==> src/rtl/collatz_pkg.sv <==
// Shared types for the Collatz-family kernels: FSM state encoding and
// the termination-cause code reported at the end of a run.
package collatz_pkg;

    typedef enum logic [2:0] {
        ST_IDLE   = 3'd0,
        ST_INIT   = 3'd1,
        ST_LOOP_A = 3'd2,
        ST_LOOP_B = 3'd3,
        ST_DONE   = 3'd4
    } state_t;

    typedef enum logic [1:0] {
        EXIT_NORMAL = 2'd0,
        EXIT_OVF    = 2'd1,
        EXIT_TMO    = 2'd2
    } exit_cause_t;

endpackage

==> src/rtl/collatz_step_dp.sv <==
// Combinational Collatz step: the next value of cur, plus the termination and
// overflow predicates that the control FSM evaluates in LOOP_A.
module collatz_step_dp #(
    parameter int WIDTH = 32
) (
    input  logic [WIDTH-1:0] cur,
    output logic [WIDTH-1:0] nxt,
    output logic             is_le1,
    output logic             ovf,
    output logic             odd
);

    // 3*cur+1 needs two extra bits; any set carry bit means it did not fit.
    logic [WIDTH+1:0] triple;

    assign triple = {2'b00, cur} + {1'b0, cur, 1'b0} + {{(WIDTH+1){1'b0}}, 1'b1};
    assign odd    = cur[0];
    assign is_le1 = (cur <= WIDTH'(1));
    assign ovf    = |triple[WIDTH+1:WIDTH];
    assign nxt    = odd ? triple[WIDTH-1:0] : (cur >> 1);

endmodule

==> src/rtl/collatz_gen.sv <==
// Collatz step-count engine: start/finish handshake around a two-cycle-per-step
// iteration loop, with overflow and step-cap aborts reported via status flags.
module collatz_gen
    import collatz_pkg::*;
#(
    parameter int WIDTH     = 32,
    parameter int STEP_W    = 32,
    parameter int MAX_STEPS = 0
) (
    input  logic              clk,
    input  logic              rst_n,
    input  logic              start,
    input  logic [WIDTH-1:0]  n,
    output logic              busy,
    output logic              finish,
    output logic [STEP_W-1:0] ret0,
    output logic              overflow,
    output logic              timeout
);

    // With no explicit cap, the run stops when the counter would saturate.
    localparam logic [STEP_W-1:0] STEP_CAP =
        (MAX_STEPS == 0) ? {STEP_W{1'b1}} : STEP_W'(MAX_STEPS);

    state_t            state_reg, state_next;
    exit_cause_t       cause_reg, cause_next;
    logic [WIDTH-1:0]  n_reg;
    logic [WIDTH-1:0]  cur_reg;
    logic [WIDTH-1:0]  nxt_reg;
    logic [STEP_W-1:0] step_reg;
    logic              load_nxt;

    logic [WIDTH-1:0]  dp_nxt;
    logic              dp_is_le1;
    logic              dp_ovf;
    logic              dp_odd;

    collatz_step_dp #(
        .WIDTH (WIDTH)
    ) u_step_dp (
        .cur    (cur_reg),
        .nxt    (dp_nxt),
        .is_le1 (dp_is_le1),
        .ovf    (dp_ovf),
        .odd    (dp_odd)
    );

    always_comb begin
        state_next = state_reg;
        cause_next = cause_reg;
        load_nxt   = 1'b0;
        case (state_reg)
            ST_IDLE: begin
                if (start) state_next = ST_INIT;
            end
            ST_INIT: begin
                state_next = ST_LOOP_A;
                cause_next = EXIT_NORMAL;
            end
            ST_LOOP_A: begin
                if (dp_is_le1) begin
                    state_next = ST_DONE;
                    cause_next = EXIT_NORMAL;
                end else if (step_reg == STEP_CAP) begin
                    state_next = ST_DONE;
                    cause_next = EXIT_TMO;
                end else if (dp_odd && dp_ovf) begin
                    state_next = ST_DONE;
                    cause_next = EXIT_OVF;
                end else begin
                    state_next = ST_LOOP_B;
                    load_nxt   = 1'b1;
                end
            end
            ST_LOOP_B: state_next = ST_LOOP_A;
            ST_DONE:   state_next = ST_IDLE;
            default:   state_next = ST_IDLE;
        endcase
    end

    always_ff @(posedge clk) begin
        if (!rst_n) begin
            state_reg <= ST_IDLE;
            cause_reg <= EXIT_NORMAL;
            n_reg     <= '0;
            cur_reg   <= '0;
            nxt_reg   <= '0;
            step_reg  <= '0;
        end else begin
            state_reg <= state_next;
            cause_reg <= cause_next;
            if (state_reg == ST_IDLE && start) n_reg <= n;
            if (state_reg == ST_INIT) begin
                cur_reg  <= n_reg;
                step_reg <= '0;
            end
            if (load_nxt) nxt_reg <= dp_nxt;
            if (state_reg == ST_LOOP_B) begin
                cur_reg  <= nxt_reg;
                step_reg <= step_reg + STEP_W'(1);
            end
        end
    end

    // step_reg is only rewritten in INIT/LOOP_B, so it doubles as the held result.
    assign busy     = (state_reg == ST_INIT) || (state_reg == ST_LOOP_A) ||
                      (state_reg == ST_LOOP_B);
    assign finish   = (state_reg == ST_DONE);
    assign ret0     = step_reg;
    assign overflow = (cause_reg == EXIT_OVF);
    assign timeout  = (cause_reg == EXIT_TMO);

endmodule

==> config.mk <==
export PLATFORM = asap7
export DESIGN_NAME = collatz_gen
export DESIGN_NICKNAME = d
export VERILOG_FILES = /design/src/rtl/collatz_pkg.sv /design/src/rtl/collatz_step_dp.sv /design/src/rtl/collatz_gen.sv
export SDC_FILE = /design/constraint.sdc
export NUM_CORES = 1
export LEC_CHECK = 0
export ABC_AREA = 1
export BUFFER_PORTS_ARGS = -buffer_cell BUFx4_ASAP7_75t_R
export CAP_MARGIN = 0
export CORE_ASPECT_RATIO = 1.25
export CORE_MARGIN = 1
export CORE_UTILIZATION = 60
export CORNER = BC
export CTS_BUF_LIST = BUFx4_ASAP7_75t_R BUFx8_ASAP7_75t_R BUFx16f_ASAP7_75t_R
export DETAILED_ROUTE_END_ITERATION = 6
export PLACE_DENSITY = 0.9
export SLEW_MARGIN = 0
export SYNTH_ARGS = -nofsm -noshare
export SYNTH_HDL_FRONTEND = slang
export SYNTH_SLANG_ARGS = --single-unit
==> constraint.sdc <==
# times in ps, capacitances in fF
create_clock -name clk -period 520 [get_ports clk]
set_input_delay 26 -clock clk [delete_from_list [all_inputs] [get_ports clk]]
set_output_delay 26 -clock clk [all_outputs]
set_load 2 [all_outputs]
==> asap7_excerpts/config.mk <==
# From asap7/config.mk (excerpt)
# A value set with ?= is a default, which the design's own settings replace.
export DONT_USE_CELLS          = *x1p*_ASAP7* *xp*_ASAP7*
export DONT_USE_CELLS          += SDF* ICG*
export MIN_ROUTING_LAYER       ?= M2
export MIN_CLK_ROUTING_LAYER   ?= M4
export MAX_ROUTING_LAYER       ?= M7
==> asap7_excerpts/tech.lef <==
# From asap7/lef/asap7_tech_1x_201209.lef (excerpt)
LAYER M1
  TYPE ROUTING ;
  DIRECTION VERTICAL ;
  PITCH 0.036 ;
  WIDTH 0.018 ;
END M1
LAYER M2
  TYPE ROUTING ;
  DIRECTION HORIZONTAL ;
  WIDTH 0.018 ;
  PITCH 0.045 0.036 ;
END M2
LAYER M3
  TYPE ROUTING ;
  DIRECTION VERTICAL ;
  PITCH 0.036 ;
  WIDTH 0.018 ;
END M3
LAYER M4
  TYPE ROUTING ;
  DIRECTION HORIZONTAL ;
  PITCH 0.048 ;
  WIDTH 0.024 ;
END M4
LAYER M5
  TYPE ROUTING ;
  DIRECTION VERTICAL ;
  PITCH 0.048 ;
  WIDTH 0.024 ;
END M5
LAYER M6
  TYPE ROUTING ;
  DIRECTION HORIZONTAL ;
  PITCH 0.064 ;
  WIDTH 0.032 ;
END M6
LAYER M7
  TYPE ROUTING ;
  DIRECTION VERTICAL ;
  PITCH 0.064 ;
  WIDTH 0.032 ;
  TYPE ROUTING ;
  DIRECTION VERTICAL ;
END M7
# From asap7/lef/asap7sc7p5t_28_R_1x_220121a.lef (excerpt)
SITE asap7sc7p5t
  CLASS CORE ;
  SIZE 0.054 BY 0.270 ;
END asap7sc7p5t
==> asap7_excerpts/setRC.tcl <==
# From asap7/setRC.tcl (excerpt)
# kohm/um and fF/um, for estimates until the routed wires are extracted.
set_layer_rc -layer M2 -resistance 4.62311E-02 -capacitance 1.84542E-01
set_layer_rc -layer M3 -resistance 3.63251E-02 -capacitance 1.53955E-01
set_layer_rc -layer M4 -resistance 2.03083E-02 -capacitance 1.89434E-01
set_layer_rc -layer M5 -resistance 1.93005E-02 -capacitance 1.71593E-01
set_layer_rc -layer M6 -resistance 1.18619E-02 -capacitance 1.76146E-01
set_layer_rc -layer M7 -resistance 1.25311E-02 -capacitance 1.47030E-01
set_wire_rc -signal -resistance 3.23151E-02 -capacitance 1.73323E-01
set_wire_rc -clock -resistance 5.13971E-02 -capacitance 1.44549E-01
==> asap7_excerpts/cells.lib <==
/* An excerpt, not the whole library; the values are those that the flow read. It holds, for a
   selection of cell families, the type with the most instances after synthesis of the first run.
   Some cells of the worst setup path after layout of the first run are included. Delay tables are
   given for some arcs of that path, cut to the rows and columns near its slews and loads. Where
   several tables fit an arc's edges, the slowest sets its delay; tables that set no delay on this
   path are left out. The other tables are samples, cut to their first index points. Units and
   nominal conditions, the same in each file, are given once. Everything else is left out. */
/* asap7/lib/NLDM/asap7sc7p5t_INVBUF_RVT_FF_nldm_220122.lib.gz */
library (asap7sc7p5t_INVBUF_RVT_FF_nldm_211120) {
  delay_model : table_lookup;
  capacitive_load_unit (1,ff);
  leakage_power_unit : "1pW";
  time_unit : "1ps";
  voltage_unit : "1V";
  nom_temperature : 0;
  nom_voltage : 0.77;
  operating_conditions (PVT_0P77V_0C) {
    process : 1;
    temperature : 0;
    voltage : 0.77;
  }
  lu_table_template (delay_template_7x7_x1) {
    variable_1 : input_net_transition;
    variable_2 : total_output_net_capacitance;
  }
  cell (INVx1_ASAP7_75t_R) {
    area : 0.04374;
    leakage_power () {
      value : 32.6162;
    }
    pin (Y) {
      direction : output;
      function : "!A";
      timing () {
        related_pin : "A";
        timing_sense : negative_unate;
        timing_type : combinational;
        cell_rise (delay_template_7x7_x1) {
          index_1 ("10, 20, 40");
          index_2 ("0.72, 1.44");
          values ( \
            "6.61307, 8.77241", \
            "8.68634, 11.5546", \
            "11.5826, 15.3862" \
          );
        }
      }
    }
    pin (A) {
      direction : input;
      capacitance : 0.683716;
    }
  }
}
/* asap7/lib/NLDM/asap7sc7p5t_OA_RVT_FF_nldm_211120.lib.gz */
library (asap7sc7p5t_OA_RVT_FF_nldm_211120) {
  lu_table_template (delay_template_7x7_x1) {
    variable_1 : input_net_transition;
    variable_2 : total_output_net_capacitance;
  }
  cell (OAI21x1_ASAP7_75t_R) {
    area : 0.11664;
    pin (Y) {
      direction : output;
      function : "(!A1 * !A2) + (!B)";
      timing () {
        related_pin : "B";
        timing_sense : negative_unate;
        timing_type : combinational;
        when : "(!A1 * A2)";
        cell_fall (delay_template_7x7_x1) {
          index_1 ("10, 20");
          index_2 ("2.88, 5.76");
          values ( \
            "12.2977, 18.1639", \
            "15.2334, 21.1872" \
          );
        }
      }
    }
    pin (A1) {
      direction : input;
      capacitance : 1.23921;
    }
    pin (A2) {
      direction : input;
      capacitance : 1.07892;
    }
    pin (B) {
      direction : input;
      capacitance : 1.37889;
    }
  }
}
/* asap7/lib/NLDM/asap7sc7p5t_SIMPLE_RVT_FF_nldm_211120.lib.gz */
library (asap7sc7p5t_SIMPLE_RVT_FF_nldm_250407) {
  lu_table_template (delay_template_7x7) {
    variable_1 : input_net_transition;
    variable_2 : total_output_net_capacitance;
  }
  power_lut_template (power_template_7x7) {
    variable_1 : input_transition_time;
    variable_2 : total_output_net_capacitance;
  }
  cell (NAND2x1_ASAP7_75t_R) {
    area : 0.08748;
    cell_leakage_power : 73.0228;
    leakage_power () {
      value : 73.0228;
    }
    pin (Y) {
      direction : output;
      function : "(!A) + (!B)";
      timing () {
        related_pin : "B";
        timing_sense : negative_unate;
        timing_type : combinational;
        cell_fall (delay_template_7x7) {
          index_1 ("10, 20");
          index_2 ("1.44, 2.88, 5.76");
          values ( \
            "8.04685, 11.0664, 16.9149", \
            "9.95867, 13.8238, 19.9753" \
          );
        }
      }
    }
    pin (A) {
      direction : input;
      capacitance : 1.07898;
    }
    pin (B) {
      direction : input;
      capacitance : 1.08055;
    }
  }
  cell (NOR2x1_ASAP7_75t_R) {
    area : 0.08748;
    cell_leakage_power : 45.8729;
    leakage_power () {
      value : 45.8729;
    }
    pin (Y) {
      direction : output;
      function : "(!A * !B)";
      timing () {
        related_pin : "B";
        timing_sense : negative_unate;
        timing_type : combinational;
        cell_rise (delay_template_7x7) {
          index_1 ("5, 10, 20, 40");
          index_2 ("0.72, 1.44, 2.88");
          values ( \
            "5.97304, 7.93538, 11.7201", \
            "7.35075, 9.4301, 13.2457", \
            "9.11875, 11.9025, 16.3684", \
            "11.4874, 15.1058, 20.9371" \
          );
        }
      }
      internal_power () {
        related_pin : "B";
        rise_power (power_template_7x7) {
          index_1 ("5, 10");
          index_2 ("0.72, 1.44");
          values ( \
            "0.582777, 0.596245", \
            "0.567803, 0.578972" \
          );
        }
      }
    }
    pin (A) {
      direction : input;
      capacitance : 1.08944;
    }
    pin (B) {
      direction : input;
      capacitance : 1.10419;
    }
  }
}
/* asap7/lib/NLDM/asap7sc7p5t_SEQ_RVT_FF_nldm_220123.lib */
library (asap7sc7p5t_SEQ_RVT_FF_nldm_220123) {
  power_lut_template (passive_power_template_7x1) {
    variable_1 : input_transition_time;
  }
  cell (DFFHQNx1_ASAP7_75t_R) {
    area : 0.2916;
    leakage_power () {
      value : 150.698;
    }
    pin (QN) {
      direction : output;
      function : "IQN";
    }
    pin (CLK) {
      direction : input;
      capacitance : 0.52201;
      internal_power () {
        when : "(!D * !QN)";
        fall_power (passive_power_template_7x1) {
          index_1 ("5, 10, 20");
          values ( \
            "0.729938, 0.724046, 0.718802" \
          );
        }
      }
    }
    pin (D) {
      direction : input;
      capacitance : 0.62135;
    }
    ff (IQN,IQNN) {
      clocked_on : "CLK";
      next_state : "!D";
    }
  }
}
**Yosys cells after proc, flatten, opt, wreduce, memory -nomap -nowiden**

Cells that the tools add are included.

- Multiplexer cells: 18
- Order comparisons: 1
- Equality and inequality tests: 9
- Reduce and logical (&&, ||, !) cells: 10
- $add $sub $neg: 3

Operators with widths:

| operator | count |
|---|---|
| 32-bit 2-to-1 mux | 5 |
| 32-bit by 33-bit adder with 34-bit output | 1 |
| 34-bit by 1-bit adder with 34-bit output, second input constant | 1 |
| 32-bit by 1-bit adder with 32-bit output, second input constant | 1 |
| 32-bit == test, second input constant | 1 |
| 32-bit by 1-bit <= comparator with 1-bit output, second input constant | 1 |
| 3-bit 2-to-1 mux | 4 |
| 3-bit case mux with 3 select lines | 1 |
| 3-bit by 2-bit == test with 1-bit output, second input constant | 2 |
| 2-bit 2-to-1 mux | 3 |
| 1-bit 2-to-1 mux | 4 |
| 4-bit != test, second input constant | 1 |
| 2-bit case mux with 2 select lines | 1 |
| 2-bit nonzero test | 2 |
| 2-bit OR reduction | 2 |
| 3-bit by 1-bit == test with 1-bit output, second input constant | 1 |
| 3-bit == test, second input constant | 1 |
| 3-bit zero test | 1 |
| 2-bit by 1-bit == test with 1-bit output, second input constant | 1 |
| 2-bit == test, second input constant | 1 |
| 1-bit logical AND | 2 |
| 1-bit logical OR | 2 |
| 2-bit != test, second input constant | 1 |
| 2-bit AND reduction | 1 |

- Input bits: 35
- Word-level logic and storage cells: 47
- Output and inout port bits: 36
- Register bits after elaboration: 133

**Longest topological paths before layout**

Gate-level depths: netlist of the first run.

- Depth in word-level cells: 8
- Mapped depth: 14
- Depth with buffers taken out: 13

**Cells and area by module**

A second synthesis of the first run with hierarchy kept.

- Cell total of the unflattened synthesis: 1355
- Area, all modules: 155.219 um2

By module, submodules not included:

| module | area each (um2) | instances | cells each | sequential area each (um2) |
|---|---|---|---|---|
| collatz_gen | 98.430 | 1 | 797 | 38.783 |
| collatz_step_dp | 56.789 | 1 | 558 | 0.000 |

**Least setup slack after synthesis of the first run**

No wires, ideal clock.

- Path type: register to register
- From: reg cur_reg[18]
- To: reg nxt_reg[16]
- Setup time: 15.1 ps
- Stages on the path, launching flop included: 13
- Arrival: 240.5 ps
- Data required time: 504.9 ps
- Period minus slack after synthesis: 255.6 ps
- Buffers on the path: 1
- Slack: 264.4 ps
- Path through: DFFHQNx1 > XOR2x1 > INVx1 > NOR2x1 > AND2x2 > AND2x2 > INVx1 > AOI21x1 > OAI21x1 > NAND2x2 > BUFx6f > AO21x2 > NOR2x2

- Word-level cells in the longest chain between the ends: 8
- Elaborated cells on any way between the ends: 9
- Those cells by class: 2 x add/sub; 1 x order compare; 4 x mux; 2 x reduce/logical

RTL lines:

| item | line | text |
|---|---|---|
| start: declaration | collatz_gen.sv:28 | `logic [WIDTH-1:0] cur_reg;` |
| start signal: assignment | collatz_gen.sv:94 | `cur_reg <= n_reg;` |
| start signal: assignment | collatz_gen.sv:99 | `cur_reg <= nxt_reg;` |
| 32-bit by 33-bit adder with 34-bit output | collatz_step_dp.sv:16 | `assign triple = {2'b00, cur} + {1'b0, cur, 1'b0} + {{(WIDTH+1){1'b0}}, 1'b1};` |
| 34-bit by 1-bit adder with 34-bit output | collatz_step_dp.sv:16 |  |
| 2-bit OR reduction | collatz_step_dp.sv:19 | `assign ovf = \|triple[WIDTH+1:WIDTH];` |
| 1-bit logical AND | collatz_gen.sv:67 | `end else if (dp_odd && dp_ovf) begin` |
| 1-bit 2-to-1 mux | collatz_gen.sv:67 |  |
| 1-bit 2-to-1 mux | collatz_gen.sv:64 | `end else if (step_reg == STEP_CAP) begin` |
| 1-bit 2-to-1 mux * | collatz_gen.sv:61 | `if (dp_is_le1) begin` |
| 1-bit 2-to-1 mux * | collatz_gen.sv:52 | `case (state_reg)` |
| end signal: assignment | collatz_gen.sv:97 | `if (load_nxt) nxt_reg <= dp_nxt;` |
| end: declaration | collatz_gen.sv:29 | `logic [WIDTH-1:0] nxt_reg;` |

Every way passes the cells marked *; elsewhere a longest branch is shown, timed or not.
A chain may end at the register's enable or synchronous reset.

**Worst setup path in the final report of the first run**

- From: reg cur_reg[25]
- To: reg nxt_reg[5]

Same word-level chain as after synthesis.

**Cells and area after synthesis of the first run, for the excerpt's cell types**

Instances and area:

| library cell | count | total area (um2) |
|---|---|---|
| INVx1 | 156 | 6.823 |
| DFFHQNx1 | 133 | 38.783 |
| NOR2x1 | 115 | 10.060 |
| NAND2x1 | 100 | 8.748 |
| OAI21x1 | 74 | 8.631 |
| other types (34) | 539 | 60.172 |
| total | 1117 | 133.217 |

**Worst setup path after layout of the first run, arc by arc**

With extracted wires. A load is pins plus wire; the timer also models wire resistance, so a delay can differ from the table's value at that load.

- Path type: register to register
- Launch clock arrival: 77.9 ps

Arcs:

| library cell | arc | transitions | wire delay to the input (ps) | input transition (ps) | fanout | load capacitance (fF) | cell delay (ps) |
|---|---|---|---|---|---|---|---|
| DFFHQNx1 | CLK->QN | rise->rise | 0.0 | 10.0 | 4 | 4.26 | 48.2 |
| INVx1 | A->Y | rise->fall | 0.5 | 35.0 | 5 | 4.16 | 21.0 |
| NAND2x1 | B->Y | fall->rise | 0.3 | 28.9 | 1 | 1.19 | 13.5 |
| NAND2x1 | B->Y | rise->fall | 0.1 | 15.1 | 4 | 4.94 | 16.5 |
| NOR2x1 | B->Y | fall->rise | 0.2 | 27.2 | 3 | 1.92 | 14.7 |
| AND2x2 | B->Y | rise->rise | 0.1 | 19.3 | 2 | 2.90 | 20.9 |
| INVx2 | A->Y | rise->fall | 0.2 | 13.0 | 2 | 2.51 | 7.7 |
| NOR2x1 | B->Y | fall->rise | 0.1 | 9.5 | 1 | 1.29 | 8.8 |
| OAI21x1 | A1->Y | rise->fall | 0.1 | 12.0 | 2 | 2.19 | 10.0 |
| INVx1 | A->Y | fall->rise | 0.1 | 33.0 | 1 | 1.42 | 13.9 |
| OAI21x1 | B->Y | rise->fall | 0.1 | 16.7 | 2 | 3.93 | 16.1 |
| NAND2x2 | A->Y | fall->rise | 0.7 | 24.1 | 34 | 39.85 | 58.3 |
| OAI21x1 | A2->Y | rise->fall | 19.0 | 146.9 | 1 | 1.36 | 17.3 |
| AOI21x1 | B->Y | fall->rise | 0.1 | 31.4 | 1 | 1.12 | 14.8 |

- Arrival: 381.6 ps
- Data required time: 583.0 ps
- Slack: 201.4 ps

==> summary.md, run 1 <==
| Metric | Value |
|---|---|
| Final WL | `3.11 mm` |
| Async set-reset flop share out of synthesis | `0` |
| Sequential area share after synthesis | `0.291` |
| Final Setup Violations | `0` |
| Fin cells | `1386` |
| Final Instance Area | `154 um^2` |
| Worst slew margin | `0.172` |
| RSZ-0062 raised after global routing | `false` |
| Area after DPL | `140 um^2` |
| Total negative slack | `0 ps` |
| Peak VDD IR | `5010 uV` |
| Area of the mapped netlist | `133 um^2` |
| Final critical-path required period | `319 ps` |
| PwrDens | `13400 nW/um^2` |
| Critical path required time | `583 ps` |
| CP max stage delay | `58 ps` |
| CTS tree | `built` |
| Final hold slack | `5.32 ps` |
| M3 Usage GRT | `0.300` |
| Max-cap violation count | `0` |
| HPWL Detailed | `1.90 mm` |
| Total power | `0.00205 W` |
| Postcts setup bufs | `0` |
| Largest net degree at the start of global routing | `104` |
| Min-delay src | `start` |
| Io pins | `71` |
| H-tree Lvls | `4` |
| FP Rows | `61` |
| Slew at the pin with the worst max-slew slack | `265 ps` |
| Die Footprint | `286 um^2` |
| Initial Util | `0.609` |
| Synth Flop Type | `DFFHQNx1` |
| Ys Warns | `1` |
| Layer with the highest usage | `M3` |
| Outcome | `finished clean` |
| Final hold viol count | `0` |
| Final Max Tran Viols | `0` |
| Placer congestion estimate | `0.556` |
| Die Height | `18.7 um` |
| Most used cell, CP | `OAI21x1` |
| Clock transition at path regs | `10 ps` |
| Syn_nets | `1152` |
| Die X | `15.3 um` |
| Iter 0 DRT Violations | `243` |
| Peak Freq | `3140 MHz` |
| Leakage | `100 nW` |
| Root Buffer | `BUFx4` |
| M2 Usage GRT | `0.274` |
| CP Launch Type | `flop` |
| Worst Path Arrival | `382 ps` |
| Skew final | `7.84 ps` |
| Detail Route Antenna Nets | `0` |
| Critical path startpoint | `cur_reg[25]` |
| Clock latency on the worst-skew pair | `81 ps` |
| Total core area | `219 um^2` |
| DR vias/cell | `7.48` |
| M4 Use GR | `0.0288` |
| Hold Path Class | `in -> reg` |
| GRT Util Overall | `0.133` |
| Port bufs | `70` |
| First-pass GRT wire length | `4.84 mm` |
| Via count | `10400` |
| Avg Inst Size Synth | `0.119 um^2` |
| Diode count | `0` |
| Initial DRT Pass Iterations | `4` |
| DP Cell Count | `1258` |
| FF-to-FF Start | `cur_reg[25]` |
| Area growth syn-to-layout | `15.3%` |
| Yosys reg bits | `133` |
| # DRC | `0` |
| Slowest-stage cell, CP | `NAND2x2` |
| Crit path cell chain | `INVx1 -> NAND2x1 -> NAND2x1 -> NOR2x1 -> AND2x2 -> INVx2 -> NOR2x1 -> OAI21x1 -> INVx1 -> OAI21x1 -> NAND2x2 -> OAI21x1 -> AOI21x1` |
| Post-Syn Instances | `1117` |
| Fin crit share | `0.613` |
| Critical path endpoint category | `flop` |
| Number of global-route vias before repair | `9771` |
| Crit path kind | `reg -> reg` |
| Max Buffers Root-to-Sink | `2` |
| Routed len/inst | `2.24 um` |
| Yosys cell types | `39` |
| TritonCTS Sinks | `133` |
| CTS buffer count | `17` |
| Max FO, Critical Path | `34` |
| GRT overflow | `0` |
| Fin nets | `1288` |
| Share of cells above drive strength 1 | `0.354` |
==> report_power, final <==
group | internal, W | switching, W | total, W
sequential | 0.000566 | 0.000100 | 0.000666
clock | 0.000355 | 0.000186 | 0.000541
combinational | 0.000359 | 0.000484 | 0.000844
total | 0.00128 | 0.000770 | 0.00205
==> synthesized netlist by cell type, types with 10 or more instances <==
library cell	count	area, um^2
AND2x2	38	3.32
NAND2x1	100	8.75
XNOR2x2	16	2.57
AOI21x1	81	9.45
OAI21x1	74	8.63
INVx2	12	0.700
OA21x2	81	8.27
INVx1	156	6.82
NOR2x2	10	1.46
OA211x2	45	5.25
AO22x1	18	2.36
AND3x1	18	1.57
DFFHQNx1	133	38.8
BUFx2	40	2.92
OAI22x1	26	3.79
AO21x1	64	5.60
XOR2x2	23	3.69
NOR2x1	115	10.1
==> per-layer routing <==
layer | up-vias | routed length (um)
M1 | 3956 | -
M2 | 5628 | 1000
M3 | 691 | 1710
M4 | 86 | 301
M5 | 0 | 99
M6 | 0 | 0
M7 | - | 0
==> cell families after synthesis <==
| logic type | count (synthesis) | share of synthesized area |
|---|---|---|
| XOR/XNOR | 42 | 0.0509 |
| AO/OA/AOI/OAI | 396 | 0.334 |
| buffers and inverters | 226 | 0.0928 |
| AND/OR/NAND/NOR | 319 | 0.230 |
| adder cells (fa/ha/maj) | 1 | 0.000985 |
| flip-flops | 133 | 0.291 |
==> cell type report <==
cell class                 instances  area [um^2]
multi-input combinational        758         82.1
sequential                       133         38.8
tap                              122         3.56
clock buffer                      22         6.18
clock inverter                     8        0.554
fill                             815         65.2
timing repair buffer             174         14.8
inverter                         169         7.60
==> path summary, 6_finish.rpt <==
kind              cells after the start            to  slack (ps)
setup reg to reg                     13    nxt_reg[5]         201
hold reg to reg                       1   nxt_reg[10]          38
hold / removal                        5  state_reg[0]           5
setup / recovery                     13    nxt_reg[5]         201
==> through the flow <==
stage,setup WS [ps],util
2_1_floorplan,264,-
3_3_place_gp,216,0.639
5_1_grt,192,0.702
6_report,201,0.702
3_5_place_dp,214,0.639
4_1_cts,209,0.702
==> cell usage in the layout, fill, tap and decap left out, drive strengths merged, types with 3 or more instances in the layout <==
cell	synthesis	final
OAI21	74	74
OR4	6	6
AOI21	81	81
NAND2	108	108
AO22	18	18
NOR3	5	5
BUF	57	196
OAI22	26	26
AOI211	3	3
DFFHQN	133	133
XNOR2	16	16
AND3	18	18
NAND3	9	9
OA211	45	45
INV	169	177
XOR2	26	26
OA21	81	81
AND4	4	4
NOR2	125	125
AND2	39	39
AO21	65	65
==> what timing repair did <==
item | 4_1_cts | 5_1_grt
resized for setup | 0 | 0
endpoints found under the setup margin | 0 | 0
hold buffers | 98 | 0
endpoints found under the hold margin | 33 | 0
==> worst max-delay path: cells and delay by family, from the launching register on <==
family,cells,cell delay [ps]
and+or+nand+nor,6,133
AOI/OAI and AO/OA,4,58
DFF,1,48
buffers and inverters,3,43
Note: power is estimated with default switching activity, not from simulation.
==> run 2, diff against run 1 <==
ABC_AREA = 0   (was 1)
clock period = 320 ps   (was 520 ps; I/O delays follow)
==> run 2 against run 1 <==
The flow now finishes with violations (negative setup slack). Flip-flop and latch count is the same. Clock skew shrank 1.5 ps. Non-clock buffer count grew 102.
==> summary.md, run 2 <==
| Metric | Value |
|---|---|
| Sequential area share after synthesis | `0.291 (about the same)` |
| Diode count | `0 (unchanged)` |
| Max-cap violation count | `0 (unchanged)` |
| Fin nets | `1302 (was 1288)` |
| Routed len/inst | `2.75 um (was 2.24 um)` |
| CTS buffer count | `17 (unchanged)` |
| Commonest non-fill, non-tap cell in the layout | `BUFx2 (was INVx1)` |
| Peak VDD IR | `7110 uV (was 5010 uV)` |
| Detail Route Antenna Nets | `0 (unchanged)` |
| Most instantiated library cell after synthesis | `DFFHQNx1 (was INVx1)` |
| Port bufs | `70 (unchanged)` |
| Most instantiated cells after synthesis | `133 x DFFHQNx1, 101 x BUFx2, 94 x OA211x2 (was 156 x INVx1, 133 x DFFHQNx1, 115 x NOR2x1)` |
| Skew final | `6.37 ps (was 7.84 ps)` |
| Final WL | `3.85 mm (was 3.11 mm)` |
| Avg Inst Size Synth | `0.124 um^2 (was 0.119 um^2)` |
| Yosys reg bits | `133 (unchanged)` |
| Critical path required time | `389 ps (was 583 ps)` |
| Root Buffer | `BUFx4 (unchanged)` |
| CTS tree | `built (unchanged)` |
| # DRC | `0 (unchanged)` |
| Total core area | `219 um^2 (unchanged)` |
| Die Height | `18.7 um (about the same)` |
| Max Buffers Root-to-Sink | `2 (unchanged)` |
| Crit path kind | `reg -> reg (unchanged)` |
| Fin crit share | `1.00 (was 0.613)` |
| Post-synth top area share | `0.291 (about the same)` |
| Largest net degree at the start of global routing | `49 (was 104)` |
| Area growth syn-to-layout | `20.5% (was 15.3%)` |
| Ys Warns | `1 (unchanged)` |
| Area after DPL | `142 um^2 (was 140 um^2)` |
| Post-Syn Instances | `1076 (was 1117)` |
| Outcome | `finished, violations left (was finished clean)` |
| Final critical-path required period | `321 ps (was 319 ps)` |
| Slew at the pin with the worst max-slew slack | `123 ps (was 265 ps)` |
| Reg2reg setup slack | `-1 ps (was 201 ps)` |
| Setup WS post-layout | `-1.06 ps (was 201 ps)` |
| Final Setup Violations | `2 (was 0)` |
| Final hold viol count | `0 (unchanged)` |
| Synth Flop Type | `DFFHQNx1 (unchanged)` |
| Iter 0 DRT Violations | `357 (was 243)` |
| Peak Freq | `3110 MHz (was 3140 MHz)` |
| Yosys cell types | `42 (was 39)` |
| Worst slew margin | `0.615 (was 0.172)` |
| Via count | `12000 (was 10400)` |
| Post-synth top area cell | `DFFHQNx1 (unchanged)` |
| Clock latency on the worst-skew pair | `80 ps (was 81 ps)` |
| Die X | `15.3 um (about the same)` |
| PwrDens | `15100 nW/um^2 (was 13400 nW/um^2)` |
| Placer congestion estimate | `0.596 (was 0.556)` |
| Critical path endpoint category | `flop (unchanged)` |
| Leakage | `111 nW (was 100 nW)` |
| CP Launch Type | `flop (unchanged)` |
| Final hold slack | `2.54 ps (was 5.32 ps)` |
| Final Max Tran Viols | `0 (unchanged)` |
| Total negative slack | `-1.53 ps (was 0 ps)` |
| Fin cells | `1402 (was 1386)` |
| Initial DRT Pass Iterations | `4 (unchanged)` |
| Io pins | `71 (unchanged)` |
| Share of cells above drive strength 1 | `0.498 (was 0.354)` |
| FILL cells | `690 (was 815)` |
| First-pass GRT wire length | `5.72 mm (was 4.84 mm)` |
| Worst Path Arrival | `390 ps (was 382 ps)` |
| Die Footprint | `286 um^2 (about the same)` |
| Syn_nets | `1111 (was 1152)` |
| GRT Util Overall | `0.158 (was 0.133)` |
| DR vias/cell | `8.59 (was 7.48)` |
| Hold Path Class | `in -> reg (unchanged)` |
| Max FO, Critical Path | `15 (was 34)` |
| Main area contributors after synthesis | `DFFHQNx1 29%, OA211x2 8.2%, OA21x2 6.2% (was DFFHQNx1 29%, NOR2x1 7.6%, AOI21x1 7.1%)` |
| H-tree Lvls | `4 (unchanged)` |
| Clock transition at path regs | `12 ps (was 10 ps)` |
| Area of the mapped netlist | `133 um^2 (about the same)` |
| Setup WS pre-CTS | `0.998 ps (was 214 ps)` |
| Final Instance Area | `161 um^2 (was 154 um^2)` |
| FP Rows | `61 (unchanged)` |
| Failing checks | `negative setup slack` |
| TritonCTS Sinks | `133 (unchanged)` |
| DP Cell Count | `1232 (was 1258)` |
| Number of global-route vias before repair | `10700 (was 9771)` |
| GRT overflow | `0 (unchanged)` |
| Async set-reset flop share out of synthesis | `0 (unchanged)` |
| Initial Util | `0.609 (about the same)` |
| HPWL Detailed | `2.08 mm (was 1.90 mm)` |
| Commonest cells after routing, fill and taps aside | `133 x BUFx2, 132 x DFFHQNx1, 94 x OA211x2 (was 156 x INVx1, 133 x DFFHQNx1, 115 x NOR2x1)` |
==> run 2: changes by cell type after synthesis, sizes merged, moves of 44 or more <==
cell | before | now
NOR2 | 125 | 37
INV | 169 | 85
OAI21 | 74 | 8
AOI21 | 81 | 16
OA211 | 45 | 94
BUF | 57 | 105
OR3 | 0 | 44
==> run 2: stage by stage <==
stage | total power [W] | utilization
5_1_grt | 0.00245 | 0.734
6_report | 0.00242 | 0.734
2_1_floorplan | 0.00135 | -
3_5_place_dp | 0.00143 | 0.651
4_1_cts | 0.00238 | 0.730
3_3_place_gp | 0.00143 | 0.651
==> run 2: timing repair <==
item                                    in CTS  in global routing
gates cloned                                 0                  1
endpoints found under the setup margin       1                 23
hold endpoints to repair                    64                  3
setup buffers                                0                  4
gates resized for setup                      1                  4
hold buffers                               130                  3
pin swaps                                    0                  6
==> run 2: final cells by class <==
| cell class | instances | area, um^2 | area share |
|---|---|---|---|
| Clock buffer | 19 | 5.66 | 0.0352 |
| Clock inverter | 13 | 2.23 | 0.0139 |
| Timing Repair Buffer | 276 | 23.5 | 0.146 |
| Inverter | 85 | 3.73 | 0.0232 |
| Tap cell | 122 | 3.56 | 0.0221 |
| Sequential cell | 133 | 38.8 | 0.242 |
| Multi-Input combinational cell | 754 | 83.2 | 0.518 |
==> run 2: worst max-delay path, stage by stage (launching register included) <==
cell and delay (ps):
DFFHQNx1 43, OR3x1 26, OR4x2 34, OR3x2 30, OR5x1 37, OR5x1 41, AND3x4 25, AND2x4 24
BUFx3 21, NOR2x1 8, OA21x2 17
==> run 2: power by group <==
part / internal (W) / switching (W)
Combinational: 0.000372 / 0.000354
Sequential: 0.000705 / 0.0000673
Clock: 0.000557 / 0.000367
==> run 2: final timing paths <==
path / startpoint / to / cells after the start
worst max-delay path: ret0[5] / nxt_reg[0] / 10
worst max register to register: ret0[5] / nxt_reg[0] / 10
worst min-delay path: n[16] / n_reg[16] / 5
worst min register to register: nxt_reg[1] / nxt_reg[1] / 1
==> run 2: kinds of logic after synthesis <==
| kind of cell | synth area share |
|---|---|
| compound gates | 0.320 |
| xor+xnor | 0.0698 |
| buf+inv | 0.0875 |
| flops | 0.291 |
| simple gates | 0.232 |
==> run 2: per-layer routing <==
metal  global-route usage  wire, um  vias to the layer above
M2                  0.332      1110                     6358
M6                      0         0                        0
M5                 0.0513       175                        0
M3                  0.348      2020                     1250
M4                 0.0355       550                      201
M1                      -         -                     4232
M7                      0         0                        -
==> run 3, diff against run 2 <==
CORE_ASPECT_RATIO = 2   (was 1.25)
CTS_BUF_LIST = BUFx8_ASAP7_75t_R   (was BUFx4_ASAP7_75t_R BUFx8_ASAP7_75t_R BUFx16f_ASAP7_75t_R)
==> run 3 against run 2 <==
The run now ends clean. Sequential power shrank 0.9%. Global-route usage shrank 3.1 points. Die area grew 1.1%. Maximum frequency grew 1.7%. Sequential share of layout area grew 1.5 points. Flip-flop and latch count is the same. Design area shrank 5.9%. Core utilization shrank 4.0 points. First-iteration DRC count shrank 9.0%. Power shrank 18%. Critical path type unchanged. Critical endpoint is now nxt_reg[14]. Largest cell class unchanged. Largest power group is now sequential cells.
==> summary.md, run 3 (synthesized netlist as in run 2, its figures left out) <==
| Metric | Value |
|---|---|
| M3 routed WL | `1.78 mm (was 2.02 mm)` |
| Max-cap violation count | `0 (unchanged)` |
| Commonest non-fill, non-tap cell in the layout | `DFFHQNx1 (was BUFx2)` |
| Worst Path Arrival | `355 ps (was 390 ps)` |
| Port bufs | `70 (unchanged)` |
| WL M2 | `920 um (was 1.11 mm)` |
| Area growth syn-to-layout | `13.4% (was 20.5%)` |
| Root Buffer | `BUFx8 (was BUFx4)` |
| Die Height | `23.1 um (was 18.7 um)` |
| Min-delay src | `n[25] (was n[16])` |
| Die X | `12.5 um (was 15.3 um)` |
| Worst slew margin | `0.603 (was 0.615)` |
| Total core area | `218 um^2 (was 219 um^2)` |
| Diode count | `0 (unchanged)` |
| Worst reg2reg path endpoint | `nxt_reg[14] (was nxt_reg[0])` |
| PwrDens | `13200 nW/um^2 (was 15100 nW/um^2)` |
| DP Cell Count | `1264 (was 1232)` |
| Total negative slack | `0 ps (was -1.53 ps)` |
| Initial DRT Pass Iterations | `4 (unchanged)` |
| Skew final | `4.49 ps (was 6.37 ps)` |
| Crit path kind | `reg -> reg (unchanged)` |
| Hold Crit Depth | `3 (was 5)` |
| CP Launch Type | `flop (unchanged)` |
| Final Instance Area | `151 um^2 (was 161 um^2)` |
| Detail Route Antenna Nets | `0 (unchanged)` |
| # DRC | `0 (unchanged)` |
| H-tree Lvls | `4 (unchanged)` |
| Die Footprint | `289 um^2 (was 286 um^2)` |
| Worst R2R Path Depth | `10 (unchanged)` |
| HPWL Detailed | `2.20 mm (was 2.08 mm)` |
| GRT overflow | `0 (unchanged)` |
| CTS buffer count | `17 (unchanged)` |
| Final Max Tran Viols | `0 (unchanged)` |
| Initial Util | `0.612 (was 0.609)` |
| Iter 0 DRT Violations | `325 (was 357)` |
| Via count | `10500 (was 12000)` |
| Slew at the pin with the worst max-slew slack | `127 ps (was 123 ps)` |
| Critical path required time | `360 ps (was 389 ps)` |
| First-pass GRT wire length | `4.77 mm (was 5.72 mm)` |
| CTS tree | `built (unchanged)` |
| Share of cells above drive strength 1 | `0.453 (was 0.498)` |
| M4 WL | `308 um (was 550 um)` |
| Fin nets | `1200 (was 1302)` |
| Hold Path Sink | `n_reg[25] (was n_reg[16])` |
| Area after DPL | `144 um^2 (was 142 um^2)` |
| Max FO, Critical Path | `15 (unchanged)` |
| FF-to-FF Start | `ret0[5] (unchanged)` |
| Clock latency on the worst-skew pair | `50 ps (was 80 ps)` |
| Commonest cells after routing, fill and taps aside | `133 x DFFHQNx1, 94 x OA211x2, 85 x INVx1 (was 133 x BUFx2, 132 x DFFHQNx1, 94 x OA211x2)` |
| Placer congestion estimate | `0.577 (was 0.596)` |
| Peak Freq | `3170 MHz (was 3110 MHz)` |
| Routed len/inst | `2.31 um (was 2.75 um)` |
| Final critical-path required period | `316 ps (was 321 ps)` |
| Final Setup Violations | `0 (was 2)` |
| Final hold viol count | `0 (unchanged)` |
| GRT Util Overall | `0.128 (was 0.158)` |
| Fin cells | `1332 (was 1402)` |
| RSZ-0062 raised after global routing | `false` |
| Clock transition at path regs | `13 ps (was 12 ps)` |
| Reg2reg setup slack | `4 ps (was -1 ps)` |
| Final WL | `3.08 mm (was 3.85 mm)` |
| FP Rows | `77 (was 61)` |
| DR vias/cell | `7.91 (was 8.59)` |
| Largest net degree at the start of global routing | `52 (was 49)` |
| TritonCTS Sinks | `133 (unchanged)` |
| Io pins | `71 (unchanged)` |
| Critical path endpoint category | `flop (unchanged)` |
| Leakage | `103 nW (was 111 nW)` |
| Peak VDD IR | `8410 uV (was 7110 uV)` |
| Outcome | `finished clean (was finished, violations left)` |
| Hold Path Class | `in -> reg (unchanged)` |
| Fin crit share | `0.987 (was 1.00)` |
| Max Buffers Root-to-Sink | `2 (unchanged)` |
| Number of global-route vias before repair | `9554 (was 10700)` |
-- run 3: area by class of cell --
class                      count  area [um^2]
sequential                   133         38.8
fill                         931         66.7
timing repair buffer         174         16.2
multi-input combinational    754         83.2
tap                          154         4.49
inverter                      85         3.73
clock inverter                15         1.71
clock buffer                  17         2.97
-- run 3: how the worst max path moves through the flow --
stage          startpoint           to  cells after the start
2_1_floorplan     ret0[0]   nxt_reg[1]                     11
3_3_place_gp      ret0[2]  nxt_reg[21]                      9
3_5_place_dp      ret0[2]  nxt_reg[21]                      9
4_1_cts           ret0[2]  nxt_reg[17]                      9
5_1_grt           ret0[5]  nxt_reg[19]                     10
6_report          ret0[5]  nxt_reg[14]                     10
-- run 3: layer usage --
layer  GRT usage  up-vias  part of all wire
M7             0        -                 0
M2         0.255     5695              0.30
M6             0        0                 0
M4        0.0275       72              0.10
M1             -     4028                 -
M3         0.298      736              0.58
M5        0.0318        0             0.025
-- run 3: repair_timing --
action | CTS | global route
gates resized for setup | 0 | 2
hold endpoints to repair | 32 | 0
hold buffers | 32 | 0
setup buffers | 0 | 3
setup endpoints to repair | 0 | 18
-- run 3: report_power, final --
part / switching, W / total [W] / leakage, nW / internal [W]
combinational: 0.000333 / 0.000680 / 78.1 / 0.000347
clock: 0.000283 / 0.000551 / 3.54 / 0.000268
sequential: 0.0000619 / 0.000765 / 21.7 / 0.000704
-- run 3: critical path, cell delays in order (launching register included) --
cell and delay (ps):
DFFHQNx1 41, OR3x1 27, OR4x2 33, OR3x2 31
OR5x1 38, OR5x1 40, AND3x4 25, AND2x6 22
BUFx3 19, NOR2x1 9, OA21x2 16
-- run 3: stage by stage --
step           setup WS, ps  power, W  hold slack, ps   util
2_1_floorplan         -22.4   0.00135            27.1      -
3_3_place_gp           4.71   0.00143            40.1  0.660
3_5_place_dp           1.77   0.00144            39.8  0.660
4_1_cts                1.44   0.00198            1.59  0.692
5_1_grt               0.424   0.00204           0.960  0.694
6_report               4.23   0.00200            2.82  0.694
